===== src/rtl/cmp_seq_ctrl_pkg.sv =====
// Shared constants for the sliced magnitude-compare sequencer:
// state encodings, slice width and the {gt,eq,lt} flag encodings.
package cmp_seq_pkg;

  localparam int SLICE_W = 2;

  localparam logic [0:0] IDLE = 1'b0;
  localparam logic [0:0] RUN  = 1'b1;

  localparam logic [2:0] GT = 3'b100;
  localparam logic [2:0] EQ = 3'b010;
  localparam logic [2:0] LT = 3'b001;

endpackage


===== src/rtl/cmp_seq_ctrl_comparator.sv =====
// Existing 2-bit unsigned magnitude comparator, shared by the sequencer.
module comparator (
  input  logic [1:0] A,
  input  logic [1:0] B,
  output logic       A_gt_B,
  output logic       A_eq_B,
  output logic       A_lt_B
);

  assign A_gt_B = (A > B);
  assign A_eq_B = (A == B);
  assign A_lt_B = (A < B);

endmodule


===== src/rtl/cmp_seq_ctrl.sv =====
// Wide unsigned compare done one 2-bit slice per clock, MSB slice first,
// stopping at the first unequal slice; one shared 2-bit comparator.
module cmp_seq_ctrl
  import cmp_seq_pkg::*;
#(
  parameter int WIDTH = 8
) (
  input  logic             clk,
  input  logic             rst_n,
  input  logic             start,
  input  logic             abort,
  input  logic [WIDTH-1:0] a,
  input  logic [WIDTH-1:0] b,
  output logic             busy,
  output logic             done,
  output logic             a_gt_b,
  output logic             a_eq_b,
  output logic             a_lt_b
);

  localparam int NSLICE = WIDTH / 2;
  localparam int IDXW   = (NSLICE > 1) ? $clog2(NSLICE) : 1;

  generate
    if ((WIDTH % 2) != 0 || WIDTH < 2) begin : g_bad_width
      $error("cmp_seq_ctrl: WIDTH must be even and >= 2");
    end
  endgenerate

  logic [0:0]       state;
  logic [WIDTH-1:0] opa;
  logic [WIDTH-1:0] opb;
  logic [IDXW-1:0]  idx;
  logic [2:0]       flags;

  logic [WIDTH-1:0] opa_shift;
  logic [WIDTH-1:0] opb_shift;
  logic [1:0]       slice_a;
  logic [1:0]       slice_b;
  logic             slice_gt;
  logic             slice_eq;
  logic             slice_lt;

  // Shift the current slice down to bit 0 instead of a variable part-select.
  assign opa_shift = opa >> {idx, 1'b0};
  assign opb_shift = opb >> {idx, 1'b0};
  assign slice_a   = opa_shift[SLICE_W-1:0];
  assign slice_b   = opb_shift[SLICE_W-1:0];

  comparator u_comparator (
    .A      (slice_a),
    .B      (slice_b),
    .A_gt_B (slice_gt),
    .A_eq_B (slice_eq),
    .A_lt_B (slice_lt)
  );

  assign busy   = (state == RUN);
  assign a_gt_b = flags[2];
  assign a_eq_b = flags[1];
  assign a_lt_b = flags[0];

  always_ff @(posedge clk or negedge rst_n) begin
    if (!rst_n) begin
      state <= IDLE;
      opa   <= '0;
      opb   <= '0;
      idx   <= '0;
      flags <= '0;
      done  <= 1'b0;
    end else begin
      done <= 1'b0;
      case (state)
        IDLE: begin
          if (start) begin
            opa   <= a;
            opb   <= b;
            idx   <= IDXW'(NSLICE - 1);
            state <= RUN;
          end
        end
        RUN: begin
          // Abort wins over completion and leaves the previous flags intact.
          if (abort) begin
            state <= IDLE;
          end else if (!slice_eq) begin
            flags <= {slice_gt, slice_eq, slice_lt};
            done  <= 1'b1;
            state <= IDLE;
          end else if (idx == '0) begin
            flags <= EQ;
            done  <= 1'b1;
            state <= IDLE;
          end else begin
            idx <= idx - 1'b1;
          end
        end
        default: state <= IDLE;
      endcase
    end
  end

endmodule


===== config.mk =====
export PLATFORM = asap7
export DESIGN_NAME = cmp_seq_ctrl
export DESIGN_NICKNAME = d
export VERILOG_FILES = /design/src/rtl/cmp_seq_ctrl_pkg.sv /design/src/rtl/cmp_seq_ctrl_comparator.sv /design/src/rtl/cmp_seq_ctrl.sv
export SDC_FILE = /design/constraint.sdc
export NUM_CORES = 1
export LEC_CHECK = 0
export ABC_CLOCK_PERIOD_IN_PS = 320
export BUFFER_PORTS_ARGS = -buffer_cell BUFx2_ASAP7_75t_R
export CORE_UTILIZATION = 25
export CORNER = TC
export CTS_CLUSTER_DIAMETER = 10
export DETAILED_ROUTE_END_ITERATION = 16
export SYNTH_ARGS = -nofsm -noshare
export SYNTH_HDL_FRONTEND = slang
export SYNTH_SLANG_ARGS = --single-unit

===== constraint.sdc =====
# times in ps, capacitances in fF
create_clock -name clk -period 320 [get_ports clk]
set_input_delay 16 -clock clk [delete_from_list [all_inputs] [get_ports clk]]
set_output_delay 16 -clock clk [all_outputs]
set_load 5 [all_outputs]

===== asap7_excerpts/config.mk =====
# Excerpt of asap7/config.mk
# A value set with ?= is a default, which the design's own settings replace.
export DONT_USE_CELLS          = *x1p*_ASAP7* *xp*_ASAP7*
export DONT_USE_CELLS          += SDF* ICG*
export MIN_ROUTING_LAYER       ?= M2
export MIN_CLK_ROUTING_LAYER   ?= M4
export MAX_ROUTING_LAYER       ?= M7

===== asap7_excerpts/tech.lef =====
# Excerpt of asap7/lef/asap7_tech_1x_201209.lef
LAYER M2
  TYPE ROUTING ;
  DIRECTION HORIZONTAL ;
  WIDTH 0.018 ;
  PITCH 0.045 0.036 ;
END M2
LAYER M3
  TYPE ROUTING ;
  DIRECTION VERTICAL ;
  PITCH 0.036 ;
  WIDTH 0.018 ;
END M3
LAYER M4
  TYPE ROUTING ;
  DIRECTION HORIZONTAL ;
  PITCH 0.048 ;
  WIDTH 0.024 ;
END M4
LAYER M5
  TYPE ROUTING ;
  DIRECTION VERTICAL ;
  PITCH 0.048 ;
  WIDTH 0.024 ;
END M5
LAYER M6
  TYPE ROUTING ;
  DIRECTION HORIZONTAL ;
  PITCH 0.064 ;
  WIDTH 0.032 ;
END M6
LAYER M7
  TYPE ROUTING ;
  DIRECTION VERTICAL ;
  PITCH 0.064 ;
  WIDTH 0.032 ;
  TYPE ROUTING ;
  DIRECTION VERTICAL ;
END M7
# Excerpt of asap7/lef/asap7sc7p5t_28_R_1x_220121a.lef
SITE asap7sc7p5t
  CLASS CORE ;
  SIZE 0.054 BY 0.270 ;
END asap7sc7p5t

===== asap7_excerpts/setRC.tcl =====
# Excerpt of asap7/setRC.tcl
# Resistance in kohm and capacitance in fF, per um of wire. Final timing uses extracted values instead.
set_layer_rc -layer M2 -resistance 4.62311E-02 -capacitance 1.84542E-01
set_layer_rc -layer M3 -resistance 3.63251E-02 -capacitance 1.53955E-01
set_layer_rc -layer M4 -resistance 2.03083E-02 -capacitance 1.89434E-01
set_layer_rc -layer M5 -resistance 1.93005E-02 -capacitance 1.71593E-01
set_layer_rc -layer M6 -resistance 1.18619E-02 -capacitance 1.76146E-01
set_layer_rc -layer M7 -resistance 1.25311E-02 -capacitance 1.47030E-01
set_wire_rc -signal -resistance 3.23151E-02 -capacitance 1.73323E-01
set_wire_rc -clock -resistance 5.13971E-02 -capacitance 1.44549E-01

===== asap7_excerpts/cells.lib =====
/* Excerpt of the cell library that the flow read, with its values unchanged. It holds, for a
   selection of cell families, the type with the most instances after synthesis of run 1. It also
   covers part of the worst setup path after synthesis of run 1. Some of that path's arcs have their
   delay table, in full. Where several tables fit an arc's edges, the slowest sets its delay; tables
   that set no delay on this path are left out. The other tables are samples, cut to their first
   index points. All files have the units and conditions of the first. Other cells, attributes and
   tables are omitted. */
/* asap7/lib/NLDM/asap7sc7p5t_AO_RVT_TT_nldm_211120.lib.gz */
library (asap7sc7p5t_AO_RVT_TT_nldm_211120) {
  delay_model : table_lookup;
  capacitive_load_unit (1,ff);
  leakage_power_unit : "1pW";
  time_unit : "1ps";
  voltage_unit : "1V";
  nom_temperature : 25;
  nom_voltage : 0.7;
  operating_conditions (PVT_0P7V_25C) {
    process : 1;
    temperature : 25;
    voltage : 0.7;
  }
  lu_table_template (delay_template_7x7_x1) {
    variable_1 : input_net_transition;
    variable_2 : total_output_net_capacitance;
  }
  power_lut_template (power_template_7x7_x1) {
    variable_1 : input_transition_time;
    variable_2 : total_output_net_capacitance;
  }
  cell (AO211x2_ASAP7_75t_R) {
    area : 0.23328;
    pin (Y) {
      direction : output;
      function : "(A1 * A2) + (B) + (C)";
      timing () {
        related_pin : "B";
        timing_sense : positive_unate;
        timing_type : combinational;
        when : "(A1 * !A2 * !C)";
        cell_fall (delay_template_7x7_x1) {
          index_1 ("5, 10, 20, 40, 80, 160, 320");
          index_2 ("1.44, 2.88, 5.76, 11.52, 23.04, 46.08, 92.16");
          values ( \
            "23.6609, 27.1144, 32.8475, 42.9282, 61.9495, 99.4853, 174.362", \
            "24.9436, 28.4097, 34.1446, 44.2243, 63.2577, 100.794, 175.673", \
            "27.4409, 30.8965, 36.6378, 46.7245, 65.7592, 103.3, 178.177", \
            "31.7855, 35.3094, 41.164, 51.2613, 70.3104, 107.867, 182.748", \
            "37.841, 41.509, 47.4799, 57.8115, 77.0859, 114.71, 189.535", \
            "45.6947, 49.5234, 55.7742, 66.2762, 85.5996, 123.534, 198.533", \
            "55.2529, 59.6668, 66.4016, 77.3183, 96.8263, 134.542, 209.512" \
          );
        }
      }
    }
    pin (A1) {
      direction : input;
      capacitance : 0.904652;
    }
    pin (A2) {
      direction : input;
      capacitance : 0.85239;
    }
    pin (B) {
      direction : input;
      capacitance : 0.820134;
    }
    pin (C) {
      direction : input;
      capacitance : 0.859869;
    }
  }
  cell (AO21x1_ASAP7_75t_R) {
    area : 0.08748;
    leakage_power () {
      value : 121.333;
    }
    pin (Y) {
      direction : output;
      function : "(A1 * A2) + (B)";
      internal_power () {
        related_pin : "B";
        when : "(!A1 * !A2)";
        rise_power (power_template_7x7_x1) {
          index_1 ("5, 10, 20");
          index_2 ("0.72, 1.44, 2.88");
          values ( \
            "0.101072, 0.105126, 0.108445", \
            "0.096912, 0.100737, 0.104178", \
            "0.092836, 0.0960597, 0.100402" \
          );
        }
      }
    }
    pin (A1) {
      direction : input;
      capacitance : 0.556025;
    }
    pin (A2) {
      direction : input;
      capacitance : 0.57002;
    }
    pin (B) {
      direction : input;
      capacitance : 0.570737;
    }
  }
}
/* asap7/lib/NLDM/asap7sc7p5t_INVBUF_RVT_TT_nldm_220122.lib.gz */
library (asap7sc7p5t_INVBUF_RVT_TT_nldm_211120) {
  cell (INVx1_ASAP7_75t_R) {
    area : 0.04374;
    leakage_power () {
      value : 51.1588;
    }
    pin (Y) {
      direction : output;
      function : "!A";
    }
    pin (A) {
      direction : input;
      capacitance : 0.619928;
    }
  }
}
/* asap7/lib/NLDM/asap7sc7p5t_SEQ_RVT_TT_nldm_220123.lib */
library (asap7sc7p5t_SEQ_RVT_TT_nldm_220123) {
  lu_table_template (delay_template_7x7) {
    variable_1 : input_net_transition;
    variable_2 : total_output_net_capacitance;
  }
  power_lut_template (passive_power_template_7x1) {
    variable_1 : input_transition_time;
  }
  cell (DFFASRHQNx1_ASAP7_75t_R) {
    area : 0.37908;
    leakage_power () {
      value : 288.555;
    }
    pin (QN) {
      direction : output;
      function : "IQN";
      timing () {
        related_pin : "CLK";
        timing_sense : non_unate;
        timing_type : rising_edge;
        cell_fall (delay_template_7x7) {
          index_1 ("5, 10, 20, 40, 80, 160, 320");
          index_2 ("0.72, 1.44, 2.88, 5.76, 11.52, 23.04, 46.08");
          values ( \
            "52.3163, 58.133, 67.2161, 80.6453, 102.26, 141.037, 216.121", \
            "54.0278, 59.8579, 68.9454, 82.3745, 103.994, 142.767, 217.848", \
            "57.3852, 63.2169, 72.3062, 85.7377, 107.359, 146.133, 221.215", \
            "63.0432, 68.8819, 77.9739, 91.4094, 113.046, 151.79, 226.828", \
            "71.2421, 77.1001, 86.1947, 99.6339, 121.274, 160.028, 235.072", \
            "82.509, 88.3227, 97.4044, 110.844, 132.466, 171.227, 246.26", \
            "97.6352, 103.419, 112.47, 125.896, 147.549, 186.348, 261.403" \
          );
        }
      }
    }
    pin (CLK) {
      direction : input;
      capacitance : 0.462899;
      internal_power () {
        when : "(!D * !RESETN * !SETN * !QN)";
        rise_power (passive_power_template_7x1) {
          index_1 ("5, 10, 20");
          values ( \
            "0.267014, 0.264108, 0.259228" \
          );
        }
      }
    }
    pin (D) {
      direction : input;
      capacitance : 0.561679;
    }
    pin (RESETN) {
      direction : input;
      capacitance : 0.73979;
    }
    pin (SETN) {
      direction : input;
      capacitance : 1.07945;
    }
    ff (IQN,IQNN) {
      clear : "!SETN";
      clocked_on : "CLK";
      next_state : "!D";
      preset : "!RESETN";
    }
  }
}
/* asap7/lib/NLDM/asap7sc7p5t_SIMPLE_RVT_TT_nldm_211120.lib.gz */
library (asap7sc7p5t_SIMPLE_RVT_TT_nldm_211120) {
  lu_table_template (delay_template_7x7_x1) {
    variable_1 : input_net_transition;
    variable_2 : total_output_net_capacitance;
  }
  cell (OR5x1_ASAP7_75t_R) {
    area : 0.11664;
    pin (Y) {
      direction : output;
      function : "(A) + (B) + (C) + (D) + (E)";
      timing () {
        related_pin : "A";
        timing_sense : positive_unate;
        timing_type : combinational;
        cell_fall (delay_template_7x7_x1) {
          index_1 ("5, 10, 20, 40, 80, 160, 320");
          index_2 ("0.72, 1.44, 2.88, 5.76, 11.52, 23.04, 46.08");
          values ( \
            "36.8071, 41.353, 48.6272, 60.4878, 81.0012, 119.188, 194.038", \
            "37.5952, 42.1319, 49.4016, 61.2732, 81.7868, 119.969, 194.811", \
            "39.6662, 44.2094, 51.4692, 63.3391, 83.8925, 122.037, 196.901", \
            "45.0645, 49.4377, 56.6735, 68.7139, 89.2753, 127.391, 202.287", \
            "54.0777, 58.7202, 66.1094, 78.1715, 98.5103, 136.784, 211.576", \
            "67.3983, 72.0429, 79.4528, 91.5553, 112.456, 150.986, 225.877", \
            "86.2569, 91.3005, 98.9752, 111.239, 132.192, 170.899, 246.521" \
          );
        }
      }
    }
    pin (A) {
      direction : input;
      capacitance : 0.516661;
    }
    pin (B) {
      direction : input;
      capacitance : 0.469667;
    }
    pin (C) {
      direction : input;
      capacitance : 0.468006;
    }
    pin (D) {
      direction : input;
      capacitance : 0.468636;
    }
    pin (E) {
      direction : input;
      capacitance : 0.505944;
    }
  }
}

## Word-level counts from Yosys, hierarchy flattened

Cells that the tools add are included.

| cells by class | value |
|---|---|
| add/subtract/negate cells | 1 |
| $lt $le $gt $ge | 2 |
| equal/unequal tests | 6 |
| shift operators | 2 |
| muxes and demuxes | 16 |
| bitwise logic cells | 2 |
| reduce and logical (&&, ||, !) cells | 4 |

Operators by type and width:

| kind | count |
|---|---|
| right shift 8 x 3 -> 2 bit | 2 |
| 2-to-1 mux 1 bit | 8 |
| 2-to-1 mux 2 bit | 4 |
| 2-to-1 mux 3 bit | 2 |
| inequality test 2 bit (second input constant) | 3 |
| inequality test 2 x 1 -> 1 bit (second input constant) | 2 |
| case mux 2 bit (2 select lines) | 1 |
| AND reduction 4 bit | 1 |
| AND reduction 3 bit | 1 |
| == test 2 bit | 1 |
| greater-than comparator 2 bit | 1 |
| logical NOT 2 bit | 1 |
| less-than comparator 2 bit | 1 |
| inverter 1 bit | 2 |
| case mux 1 bit (2 select lines) | 1 |
| AND reduction 2 bit | 1 |
| subtractor 2 x 1 -> 2 bit (second input constant) | 1 |

| storage, ports and cells | value |
|---|---|
| register bits | 23 |
| input bits | 20 |
| output and inout port bits | 5 |
| word-level logic and storage cells | 39 |

## Depth between registers and ports, before layout

Gate-level depths: netlist of run 1.

| logic depth | value |
|---|---|
| depth in word-level cells | 5 |
| gate-level depth with buffers | 7 |
| mapped depth without buffers | 6 |

## Modules after synthesis

From an unflattened synthesis of run 1, not the netlist that was laid out.

| second synthesis, totals | value |
|---|---|
| cell total of the unflattened synthesis | 123 |
| area total of the unflattened synthesis | 17.948 um^2 |

Modules (own cells, without submodules):

| module | times used | cells an instance | area an instance (um^2) | seq. area each (um^2) |
|---|---|---|---|---|
| cmp_seq_ctrl | 1 | 114 | 16.971 | 8.719 |
| comparator | 1 | 9 | 0.977 | 0.000 |

## Worst setup path after synthesis of run 1

No wires, ideal clock.

| timing path | value |
|---|---|
| path kind | register to register |
| start | register idx[0] |
| end | register flags[0] |
| library setup time | 27.6 ps |
| arrival | 285.5 ps |
| data required time | 292.4 ps |
| path slack | 7.0 ps |
| cell stages (with the launch flop) | 8 |
| path buffers | 1 |
| clock period less this slack | 313.0 ps |
| cells stage by stage | DFFASRHQNx1 BUFx6f AND2x2 AO211x2 OA211x2 OR5x1 AND2x2 OAI22x1 |

| between the ends | value |
|---|---|
| cells in the longest elaborated chain, start to end | 4 |
| elaborated cells between the ends (all ways) | 8 |
| those cells by class | 1 x order compare; 2 x eq/ne; 2 x shift; 1 x mux; 2 x reduce/logical |

Ends and longest elaborated chain:

| item | line | text |
|---|---|---|
| start, declared | cmp_seq_ctrl.sv:33 | `logic [IDXW-1:0] idx;` |
| start signal, assigned | cmp_seq_ctrl.sv:78 | `idx <= IDXW'(NSLICE - 1);` |
| start signal, assigned | cmp_seq_ctrl.sv:95 | `idx <= idx - 1'b1;` |
| right shift 8 x 3 -> 2 bit (on tied branches) | cmp_seq_ctrl.sv:45, cmp_seq_ctrl.sv:46 |  |
| == test 2 bit | cmp_seq_ctrl_comparator.sv:11 | `assign A_eq_B = (A == B);` |
| inequality test 2 x 1 -> 1 bit (no source line) | - |  |
| AND reduction 3 bit (no source line) | - |  |
| end signal, assigned | cmp_seq_ctrl.sv:87 | `flags <= {slice_gt, slice_eq, slice_lt};` |
| end, declared | cmp_seq_ctrl.sv:34 | `logic [2:0] flags;` |

Parallel ways exist; a longest one is shown, timed or not.
A chain may end at the register's enable or synchronous reset.

## Worst setup path after layout of run 1

Ends and elaborated chain as after synthesis.

## Cells and area after synthesis of run 1, for the excerpt's cell types

Cells by type:

| library cell | count | area of all instances (um^2) |
|---|---|---|
| DFFASRHQNx1 | 23 | 8.719 |
| AO21x1 | 12 | 1.050 |
| INVx1 | 12 | 0.525 |
| AO211x2 | 4 | 0.933 |
| OR5x1 | 1 | 0.117 |
| types not in the excerpt (15) | 61 | 5.963 |
| total | 113 | 17.306 |

## Worst setup path after synthesis of run 1, arc by arc

No wires, ideal clock.

| start of the path | value |
|---|---|
| path kind | register to register |
| launch clock arrival | 0.0 ps |

Arc by arc:

| library cell | pins | edge in and out | input transition (ps) | load (fF) | arc delay (ps) | arrival at the output (ps) |
|---|---|---|---|---|---|---|
| DFFASRHQNx1 | CLK->QN | rise->fall | 0.0 | 4.86 | 74.7 | 74.7 |
| BUFx6f | A->Y | fall->fall | 50.7 | 6.09 | 32.1 | 106.8 |
| AND2x2 | A->Y | fall->fall | 13.1 | 0.82 | 21.5 | 128.3 |
| AO211x2 | B->Y | fall->fall | 8.3 | 1.30 | 24.2 | 152.5 |
| OA211x2 | C->Y | fall->fall | 10.7 | 2.11 | 40.8 | 193.3 |
| OR5x1 | A->Y | fall->fall | 17.9 | 2.59 | 49.5 | 242.8 |
| AND2x2 | B->Y | fall->fall | 29.6 | 2.72 | 30.3 | 273.1 |
| OAI22x1 | A2->Y | fall->rise | 14.5 | 0.56 | 12.3 | 285.5 |

| at the end point | value |
|---|---|
| arrival | 285.5 ps |
| data required time | 292.4 ps |
| path slack | 7.0 ps |

==> out/results.tsv, run 1 <==
stage	metric	value	unit
run_status	status	finished clean	
power_and_ir_drop	ir_worst_vdd	3470	uV
sta	setup_violations	0	
floorplanning	die_x	10.3	microns
power_and_ir_drop	power_density	17800	nW/um^2
floorplanning	std_cell_rows	30	
min_path	hold_start	start	
floorplanning	fp.coreArea	66.9	sq um
drt	vias_per_cell	4.96	
setup_path	rr_startpoint	idx[0]	
clocking	cts_sinks	23	
sta	min_period_over_period	97.3	%
setup_path	reg2regPathDepth	7	
sta	setup_tns	0	ps
setup_path	crit_buf_inv	1	
power_and_ir_drop	p_leak	0.0155	uW
drt	drc	0	
place	numPortBuffers	24	
setup_path	path_max_fanout	6	
sta	clock_skew	4.21	ps
finish	most-common-layout-cells	BUFx2, DFFASRHQNx1, TIEHIx1, INVx1, AO21x1	
job	drv_cap	0	
sta	tightest_slew	117	ps
setup_path	rr_endpoint	flags[0]	
setup_path	crit_path_frequent_cell	AND2x2	
setup_path	worstPathRequired	350	ps
min_path	holdPathStages	3	
setup_path	critPathSlowestCell	DFFASRHQNx1	
setup_path	crit_path_end_kind	flip-flop	
global_route	grt_pass1_vias	1256	
finish	fin_util	36.3	%
finish	nets	215	
sta	rsz0062_at_grt	no	
place	dp_hpwl	236	microns
finish	final_common_cell	BUFx2	
clocking	clk_latency	49	ps
clocking	clk_path_buf_depth	2	
yosys	ys_types	20	
sta	max_freq	3.21	GHz
global_route	overflow	0	
setup_path	start_kind	flip-flop	
drt	wirelength	308	microns
setup_path	cpPeakStageDelay	72	ps
global_route	grtUsageTotal	3.90	%
drt	dr.pass1.iters	3	
yosys	syn-mean-instance-area	0.153	sq um
clocking	cts_root_buffer	BUFx2	
sta	hold_violations	0	
finish	drive_gt1_share	44.8	%
finish	fillers	357	
setup_path	rrSetupSlack	9	ps
place	place_congestion	0.493	
min_path	min_path_type	input pin to flip-flop	
clocking	cts_tree	built	
drt	drt_iter0_drc	6	
floorplanning	die_h	10.3	microns
sta	maxSlewViolCount	0	
finish	syn_to_final_growth	40.4	%
clocking	cts_setup_buffers	0	
global_route	grt_max_degree	24	
floorplanning	dieArea	107	sq um
setup_path	worstSetupPathType	flip-flop to flip-flop	
sta	maxSlewHeadroom	63.3	%
drt	num_vias	1261	
clocking	ctsHoldBuffers	31	
setup_path	path_delay_family	simple AND/OR/NAND/NOR gates	
clocking	cts_buffers	3	
setup_path	arrival	342	ps
global_route	grt_pass1_wl	535	microns
clocking	cts_resized	0	
yosys	synth_warnings	1	
min_path	min_to	opa[2]	
drt	routedWlPerCell	1.21	microns
floorplanning	ioPinCount	25	
finish	diodes	0	
drt	ant_nets	0	
clocking	clk_pin_slew_worst_paths	39	ps
yosys	yosysSeqAreaShare	50.4	%
yosys	syn_inst	113	
yosys	syn_area	17.3	sq um
clocking	htree_num_levels	1	
floorplanning	start_util	25.9	%
setup_path	path_cells	BUFx3, AND2x2, AO211x2, OA211x2, OR5x1, AND2x2, OAI22x1	
yosys	ys_ff_latch	23	
sta	fin_crit	311	ps
-- Yosys cell counts --
library cell	count	area [sq um]
DFFASRHQNx1	23	8.72
AO21x1	12	1.05
INVx1	12	0.525
NOR2x1	10	0.875
NAND2x1	9	0.787
AND2x2	8	0.700
OA211x2	6	0.700
OA21x2	6	0.612
AND3x1	4	0.350
AO211x2	4	0.933
OR3x1	4	0.350
AOI21x1	3	0.350
BUFx2	3	0.219
AOI211x1	2	0.350
OAI21x1	2	0.233
BUFx6f	1	0.146
OAI22x1	1	0.146
OR4x1	1	0.102
OR5x1	1	0.117
TIEHIx1	1	0.0437
-- through the flow --
step                      hold slack, ps  power, uW  cells  worst slack [ps]  area [sq um]
final                               1.63        433    254              8.76          24.3
after global routing                1.09        451    254             0.323          24.3
after CTS                          0.994        436    254              8.25          24.3
after detailed placement            35.8        393    219              9.69          21.8
after global placement              35.1        392    219              14.4          21.8
after floorplan                    -5.16        357    135              6.98          18.3
-- how the worst max path moves through the flow --
| stage | slack, ps | end | cells after the start | startpoint |
|---|---|---|---|---|
| finish | 9 | flags[0] | 7 | idx[0] |
| CTS | 8 | flags[0] | 7 | idx[0] |
| global placement | 14 | flags[2] | 7 | idx[0] |
| global route | 0.3 | flags[0] | 7 | idx[0] |
| floorplan | 7 | flags[0] | 7 | idx[0] |
| detailed placement | 10 | flags[2] | 7 | idx[0] |
-- where the power goes --
part	internal (uW)	leakage [uW]	switching [uW]
logic	112	0.0112	118
registers	137	0.00403	28.7
clock network	12.8	0.000273	25.7
-- final cells by class --
type	instances	area, sq um	share of cell area (%)
tie cells	23	1.01	4.14
well taps	60	1.75	7.20
clock buffers	4	0.292	1.20
flip-flops and latches	23	8.72	35.9
inverters	12	0.525	2.16
multi-input cells	73	7.65	31.5
repair buffers	59	4.36	17.9
-- metal layers --
layer  routed length (microns)  vias to the layer above  share of wire [%]  global-route usage (%)
M2                         140                      687                 45                    8.69
M6                           0                        0                  0                       0
M4                          21                       12                6.8                    1.98
M3                         133                       40                 43                    7.03
M5                          12                        0                3.9                    1.44
M1                           -                      522                  -                       -
M7                           0                        -                  0                       0
-- registers in the layout, summed over array words and instances (netlist names) --
signal,count
idx,2
busy,1
flags,3
opb,8
done,1
opa,8
-- worst reg2reg max path, delay by kind of cell (launching register included) --
| family | cells | stage delay [ps] |
|---|---|---|
| DFF | 1 | 72 |
| AOI/OAI and AO/OA | 3 | 79 |
| buffers and inverters | 1 | 30 |
| and+or+nand+nor | 3 | 113 |
-- logic make-up (layout without fill, tap and decap cells) --
family | Yosys count | in the layout | share of synthesized area [%]
compound gates | 36 | 36 | 25.3
flops | 23 | 23 | 50.4
simple gates | 37 | 37 | 19.0
buf+inv | 16 | 75 | 5.14
other cells | 1 | 23 | 0.253
Power figures use the tool's default switching activity.
==> run 2: changes to the inputs <==
==> constraint.sdc (replaced) <==
# times in ps, capacitances in fF
create_clock -name clk -period 320 [get_ports clk]
set_input_delay 0 -clock clk [delete_from_list [all_inputs] [get_ports clk]]
set_output_delay 0 -clock clk [all_outputs]
set_load 5 [all_outputs]
==> run 2 against run 1 <==
Net effect: setup slack got worse by 0.11 ps; flip-flop and latch count unchanged; die area is the same; maximum frequency is essentially flat; critical endpoint unchanged.
==> out/results.tsv, run 2 (synthesis gave the netlist of run 1 again) <==
stage	metric	value	unit	change
global_route	grt_max_degree	24		unchanged
place	dp_hpwl	236	microns	unchanged
min_path	min_path_type	input pin to asynchronous set/reset pin		was input pin to flip-flop
floorplanning	dieArea	107	sq um	unchanged
drt	ant_nets	0		unchanged
drt	num_vias	1345		was 1,261
sta	tightest_slew	119	ps	was 117 ps
drt	drt_iter0_drc	5		was 6
setup_path	worstPathRequired	351	ps	was 350 ps
setup_path	worstSetupPathType	flip-flop to flip-flop		unchanged
floorplanning	die_h	10.3	microns	unchanged
floorplanning	std_cell_rows	30		unchanged
setup_path	crit_path_end_kind	flip-flop		unchanged
floorplanning	start_util	25.9	%	unchanged
floorplanning	die_x	10.3	microns	unchanged
finish	nets	237		was 215
finish	drive_gt1_share	50.5	%	was 44.8%
setup_path	crit_buf_inv	1		unchanged
sta	max_freq	3.21	GHz	about the same
drt	vias_per_cell	4.87		was 4.96
clocking	cts_root_buffer	BUFx2		unchanged
sta	setup_tns	0	ps	unchanged
power_and_ir_drop	power_density	17700	nW/um^2	was 17,800 nW/um^2
place	numPortBuffers	24		unchanged
clocking	clk_path_buf_depth	2		unchanged
clocking	cts_setup_buffers	0		unchanged
setup_path	critPathSlowestCell	DFFASRHQNx1		unchanged
run_status	status	finished clean		unchanged
sta	maxSlewViolCount	0		unchanged
clocking	cts_sinks	23		unchanged
floorplanning	fp.coreArea	66.9	sq um	unchanged
drt	routedWlPerCell	1.18	microns	was 1.21 microns
finish	most-common-layout-cells	BUFx2, DFFASRHQNx1, TIEHIx1, INVx1, AO21x1		unchanged
setup_path	path_delay_family	simple AND/OR/NAND/NOR gates		unchanged
setup_path	path_max_fanout	6		unchanged
clocking	cts_tree	built		unchanged
sta	setup_violations	0		unchanged
setup_path	arrival	342	ps	about the same
clocking	htree_num_levels	1		unchanged
sta	min_period_over_period	97.3	%	about the same
finish	top_regs	opa x8, opb x8, flags x3		unchanged
global_route	grtUsageTotal	4.17	%	was 3.90%
drt	wirelength	326	microns	was 308 microns
sta	hold_violations	0		unchanged
global_route	overflow	0		unchanged
finish	diodes	0		unchanged
setup_path	crit_path_frequent_cell	AND2x2		unchanged
sta	rsz0062_at_grt	no		unchanged
place	place_congestion	0.493		unchanged
clocking	clk_latency	49	ps	about the same
setup_path	start_kind	flip-flop		unchanged
clocking	cts_buffers	3		unchanged
clocking	clk_pin_slew_worst_paths	39	ps	about the same
setup_path	path_cells	BUFx3, AND2x2, AO211x2, OA211x2, OR5x1, AND2x2, OAI22x1		unchanged
sta	fin_crit	311	ps	about the same
sta	hold_slack	2.65	ps	was 1.63 ps
sta	clock_skew	4.12	ps	was 4.21 ps
floorplanning	ioPinCount	25		unchanged
job	drv_cap	0		unchanged
finish	syn_to_final_growth	49.7	%	was 40.4%
drt	drc	0		unchanged
sta	maxSlewHeadroom	62.7	%	was 63.3%
setup_path	cpPeakStageDelay	72	ps	about the same
global_route	grt_pass1_vias	1352		was 1,256
drt	dr.pass1.iters	3		unchanged
power_and_ir_drop	ir_worst_vdd	3470	uV	about the same
finish	fin_util	38.7	%	was 36.3%
finish	final_common_cell	BUFx2		unchanged
power_and_ir_drop	p_leak	0.0172	uW	was 0.0155 uW
global_route	grt_pass1_wl	576	microns	was 535 microns
==> run 2: changes by cell type in the layout (fill, tap and decap cells not counted), sizes merged <==
cell | previous run | this run
BUF | 63 | 85
==> run 2: timing repair <==
action,in CTS,in global routing
endpoints found under the hold margin,44,0
hold buffers,53,0
resized for setup,0,0
==> run 2: worst reg2reg max path: stages (launching register included) <==
cell,delay (ps)
DFFASRHQNx1,72
BUFx3,30
AND2x2,22
AO211x2,26
OA211x2,39
OR5x1,59
AND2x2,32
OAI22x1,14
==> run 2: through the flow <==
| step | setup slack, ps | area [sq um] | instances | power [uW] |
|---|---|---|---|---|
| after floorplan | 6.98 | 18.3 | 135 | 357 |
| after global placement | 14.4 | 21.8 | 219 | 392 |
| after detailed placement | 9.69 | 21.8 | 219 | 393 |
| after CTS | 8.25 | 25.9 | 276 | 460 |
| after global routing | 0.279 | 25.9 | 276 | 477 |
| final | 8.65 | 25.9 | 276 | 459 |
==> run 2: where the power goes <==
group / switching (uW) / internal (uW) / total [uW] / leakage, uW
registers: 28.8 / 137 / 165 / 0.00403
clock network: 25.8 / 12.8 / 38.6 / 0.000273
logic: 124 / 131 / 255 / 0.0129
total: 179 / 280 / 459 / 0.0172
==> run 2: final cells by class <==
class | count | area, sq um
clock buffer | 4 | 0.292
sequential | 23 | 8.72
tie | 23 | 1.01
fill | 367 | 41.0
timing repair buffer | 81 | 5.96
tap | 60 | 1.75
multi-input combinational | 73 | 7.65
inverter | 12 | 0.525
==> run 2: final timing paths <==
kind / start / to / slack [ps] / cells after the start
worst max-delay path: idx[0] / flags[0] / 9 / 7
worst max register to register: idx[0] / flags[0] / 9 / 7
worst min-delay path: rst_n / opa[0] / 3 / 4
max in group asynchronous: rst_n / opa[3] / 287 / 4
worst min register to register: flags[2] / flags[2] / 55 / 1
min in group clk: start / opa[2] / 3 / 4
==> run 2: routing by layer <==
layer	wire length (microns)	global-route usage, %
M7	0	0
M6	0	0
M5	12	1.44
M4	27	1.98
M3	149	7.89
M2	136	9.07
==> run 3: changes to the inputs <==
--- a/config.mk
+++ b/config.mk
@@ -5,6 +5,7 @@
 export SDC_FILE = /design/constraint.sdc
 export NUM_CORES = 1
 export LEC_CHECK = 0
+export ABC_AREA = 1
 export ABC_CLOCK_PERIOD_IN_PS = 320
 export BUFFER_PORTS_ARGS = -buffer_cell BUFx2_ASAP7_75t_R
 export CORE_UTILIZATION = 25
==> run 3 against run 2 <==
Net effect: count of clock-buffer cells in the layout did not move; setup slack improved by 25 ps; global-route usage barely moved; sequential power rose by 3%; synthesized cell count rose by 14%; cell count rose by 5.4%; critical endpoint is now idx[0]; utilization fell by 0.83 points; sequential share of layout area fell by 1.8 points; routed wire length rose by 0.61%.
==> out/results.tsv, run 3 <==
stage	metric	value	unit	change
run_status	status	finished clean		unchanged
power_and_ir_drop	combPwrFrac	60.5	%	was 55.5%
sta	fin_crit	287	ps	was 311 ps
yosys	syn-mean-instance-area	0.146	sq um	was 0.153 sq um
power_and_ir_drop	swShare	43.3	%	was 39.0%
finish	fin_cells	291		was 276
yosys	yosysSeqAreaShare	46.2	%	was 50.4%
drt	dr.pass1.iters	3		unchanged
clocking	cts_setup_buffers	0		unchanged
yosys	synth-main-ff-cell	DFFASRHQNx1		unchanged
setup_path	path_cells	BUFx3, NOR2x1, OAI21x1, NAND2x2, XOR2x2, NOR2x1, NAND3x1, NOR2x1, NOR2x1		was BUFx3, AND2x2, AO211x2, OA211x2, OR5x1, AND2x2, OAI22x1
place	place_inst	235		was 219
drt	drt_iter0_drc	17		was 5
global_route	grt_max_degree	25		was 24
floorplanning	die_h	10.7	microns	was 10.3 microns
clocking	htree_num_levels	1		unchanged
setup_path	path_delay_family	simple AND/OR/NAND/NOR gates		unchanged
finish	fillers	386		was 367
clocking	cts_tree	built		unchanged
place	dp_hpwl	232	microns	was 236 microns
setup_path	arrival	322	ps	was 342 ps
sta	tightest_slew	99.9	ps	was 119 ps
finish	diodes	0		unchanged
yosys	ys_async_sr_fraction	100	%	unchanged
yosys	synth_warnings	1		unchanged
setup_path	crit_path_frequent_cell	NOR2x1		was AND2x2
finish	most-common-layout-cells	BUFx2, NOR2x1, DFFASRHQNx1, TIEHIx1, AO21x1		was BUFx2, DFFASRHQNx1, TIEHIx1, INVx1, AO21x1
drt	wirelength	328	microns	was 326 microns
finish	top_regs	opa x8, opb x8, flags x3		unchanged
setup_path	crit_path_end_kind	flip-flop		unchanged
yosys	synthTopCellsByCount	NOR2x1, DFFASRHQNx1, AO21x1, INVx1, NAND2x1		was DFFASRHQNx1, AO21x1, INVx1, NOR2x1, NAND2x1
global_route	grt_pass1_vias	1436		was 1,352
place	place_area	23.2	sq um	was 21.8 sq um
yosys	syn_area	18.9	sq um	was 17.3 sq um
drt	ant_nets	0		unchanged
floorplanning	fp.coreArea	72.3	sq um	was 66.9 sq um
floorplanning	die_x	10.7	microns	was 10.3 microns
sta	setup_violations	0		unchanged
yosys	yosys.area.top_type	DFFASRHQNx1		unchanged
floorplanning	dieArea	114	sq um	was 107 sq um
sta	clock_skew	5.32	ps	was 4.12 ps
place	place_congestion	0.500		was 0.493
min_path	min_path_type	input pin to asynchronous set/reset pin		unchanged
drt	num_vias	1339		was 1,345
yosys	ys_types	20		unchanged
clocking	clk_pin_slew_worst_paths	41	ps	was 39 ps
setup_path	worstPathRequired	356	ps	was 351 ps
sta	maxSlewViolCount	0		unchanged
finish	final_common_cell	BUFx2		unchanged
power_and_ir_drop	switchingPower	240	uW	was 179 uW
finish	fin_util	37.9	%	was 38.7%
sta	setup_tns	0	ps	unchanged
sta	hold_violations	0		unchanged
floorplanning	start_util	26.1	%	was 25.9%
power_and_ir_drop	seqPwrFrac	30.6	%	was 36.0%
setup_path	critPathSlowestCell	DFFASRHQNx1		unchanged
sta	max_freq	3.49	GHz	was 3.21 GHz
drt	vias_per_cell	4.60		was 4.87
sta	min_period_over_period	89.6	%	was 97.3%
floorplanning	std_cell_rows	31		was 30
finish	seqCellArea	8.72	sq um	unchanged
clocking	clk_latency	50	ps	was 49 ps
drt	routedWlPerCell	1.13	microns	was 1.18 microns
setup_path	start_kind	flip-flop		unchanged
yosys	synth.area.top_cells	DFFASRHQNx1, NOR2x1, AO21x1		was DFFASRHQNx1, AO21x1, AO211x2
clocking	cts_sinks	23		unchanged
clocking	clk_path_buf_depth	2		unchanged
finish	syn_to_final_growth	45.3	%	was 49.7%
setup_path	cpPeakStageDelay	74	ps	was 72 ps
place	numPortBuffers	24		unchanged
finish	multi_input_area	9.01	sq um	was 7.65 sq um
power_and_ir_drop	intPower	315	uW	was 280 uW
global_route	overflow	0		unchanged
drt	drc	0		unchanged
setup_path	crit_buf_inv	1		unchanged
finish	final_area	27.4	sq um	was 25.9 sq um
global_route	grtUsageTotal	4.17	%	about the same
floorplanning	ioPinCount	25		unchanged
clocking	cts_root_buffer	BUFx2		unchanged
finish	nets	250		was 237
clocking	cts_buffers	3		unchanged
power_and_ir_drop	ir_worst_vdd	5310	uV	was 3470 uV
power_and_ir_drop	power.share.clock	8.8	%	was 8.4%
yosys	ys_ff_latch	23		unchanged
yosys	synth_top_cell_area_share	46.2	%	was 50.4%
yosys	syn_inst	129		was 113
setup_path	path_max_fanout	11		was 6
setup_path	worstSetupPathType	flip-flop to flip-flop		unchanged
power_and_ir_drop	finalPower	555	uW	was 459 uW
finish	drive_gt1_share	41.9	%	was 50.5%
global_route	grt_pass1_wl	613	microns	was 576 microns
yosys	synth.most_common_cell	NOR2x1		was DFFASRHQNx1
power_and_ir_drop	p_leak	0.0175	uW	was 0.0172 uW
job	drv_cap	0		unchanged
sta	rsz0062_at_grt	no		unchanged
sta	maxSlewHeadroom	68.8	%	was 62.7%
power_and_ir_drop	power_density	20300	nW/um^2	was 17,700 nW/um^2
==> run 3: timing repair <==
item                                   in CTS  in global routing
endpoints found under the hold margin      44                  0
setup endpoints to repair                   0                  0
gates resized for setup                     0                  0
hold buffers                               52                  0
==> run 3: worst min-delay path, stage by stage <==
cell and delay [ps]:
BUFx2 13, BUFx2 16, BUFx2 17, BUFx2 51
==> run 3: worst paths after layout <==
| path | from | depth (start not counted) | slack, ps | to |
|---|---|---|---|---|
| setup / recovery | idx[0] | 9 | 33 | idx[0] |
| hold / removal | rst_n | 4 | 7 | opa[7] |
| setup reg to reg | idx[0] | 9 | 33 | idx[0] |
| hold reg to reg | flags[2] | 1 | 55 | flags[2] |
| max in group asynchronous | rst_n | 4 | 286 | opb[0] |
| min in group clk | start | 4 | 8 | busy |
==> run 3: final cells by class <==
class	instances	area share, %
inverter	12	2.08
sequential	23	31.8
timing repair buffer	79	21.4
tap	62	6.60
tie	23	3.67
clock buffer	4	1.54
multi-input combinational	88	32.9
==> run 3: routing by layer <==
metal / vias up / global-route usage, % / wire length [microns]
M1: 575 / - / -
M2: 711 / 8.71 / 129
M3: 42 / 8.71 / 165
M4: 11 / 1.88 / 22
M5: 0 / 0.938 / 10
M6: 0 / 0 / 0
M7: - / 0 / 0
==> run 3: logic make-up (layout without fill, tap and decap cells) <==
kind of cell	Yosys count	count (layout)	synth area share (%)
and+or+nand+nor	53	53	27.6
adders and majority gates	1	1	0.696
xor gates and xnor gates	4	4	3.56
buffers and inverters	17	95	5.72
AOI/OAI and AO/OA	30	30	15.9
other	1	23	0.232
DFF	23	23	46.2
==> run 3: stage by stage <==
stage | setup WS, ps | hold WS, ps
after global placement | 39.0 | 19.4
after CTS | 31.0 | 7.58
final | 33.3 | 6.53
after global routing | 23.0 | 8.73
after floorplan | 47.9 | -21.2
after detailed placement | 33.8 | 19.3
==> run 3: power by group through the flow <==
| stage | sequential, uW | clock, uW | combinational [uW] |
|---|---|---|---|
| 3_3_place_gp | 174 | 0 | 300 |
| 2_1_floorplan | 172 | 0 | 273 |
| 5_1_grt | 173 | 52.0 | 356 |
| 3_5_place_dp | 174 | 0 | 302 |
| 4_1_cts | 171 | 50.4 | 339 |
| 6_report | 170 | 49.0 | 336 |
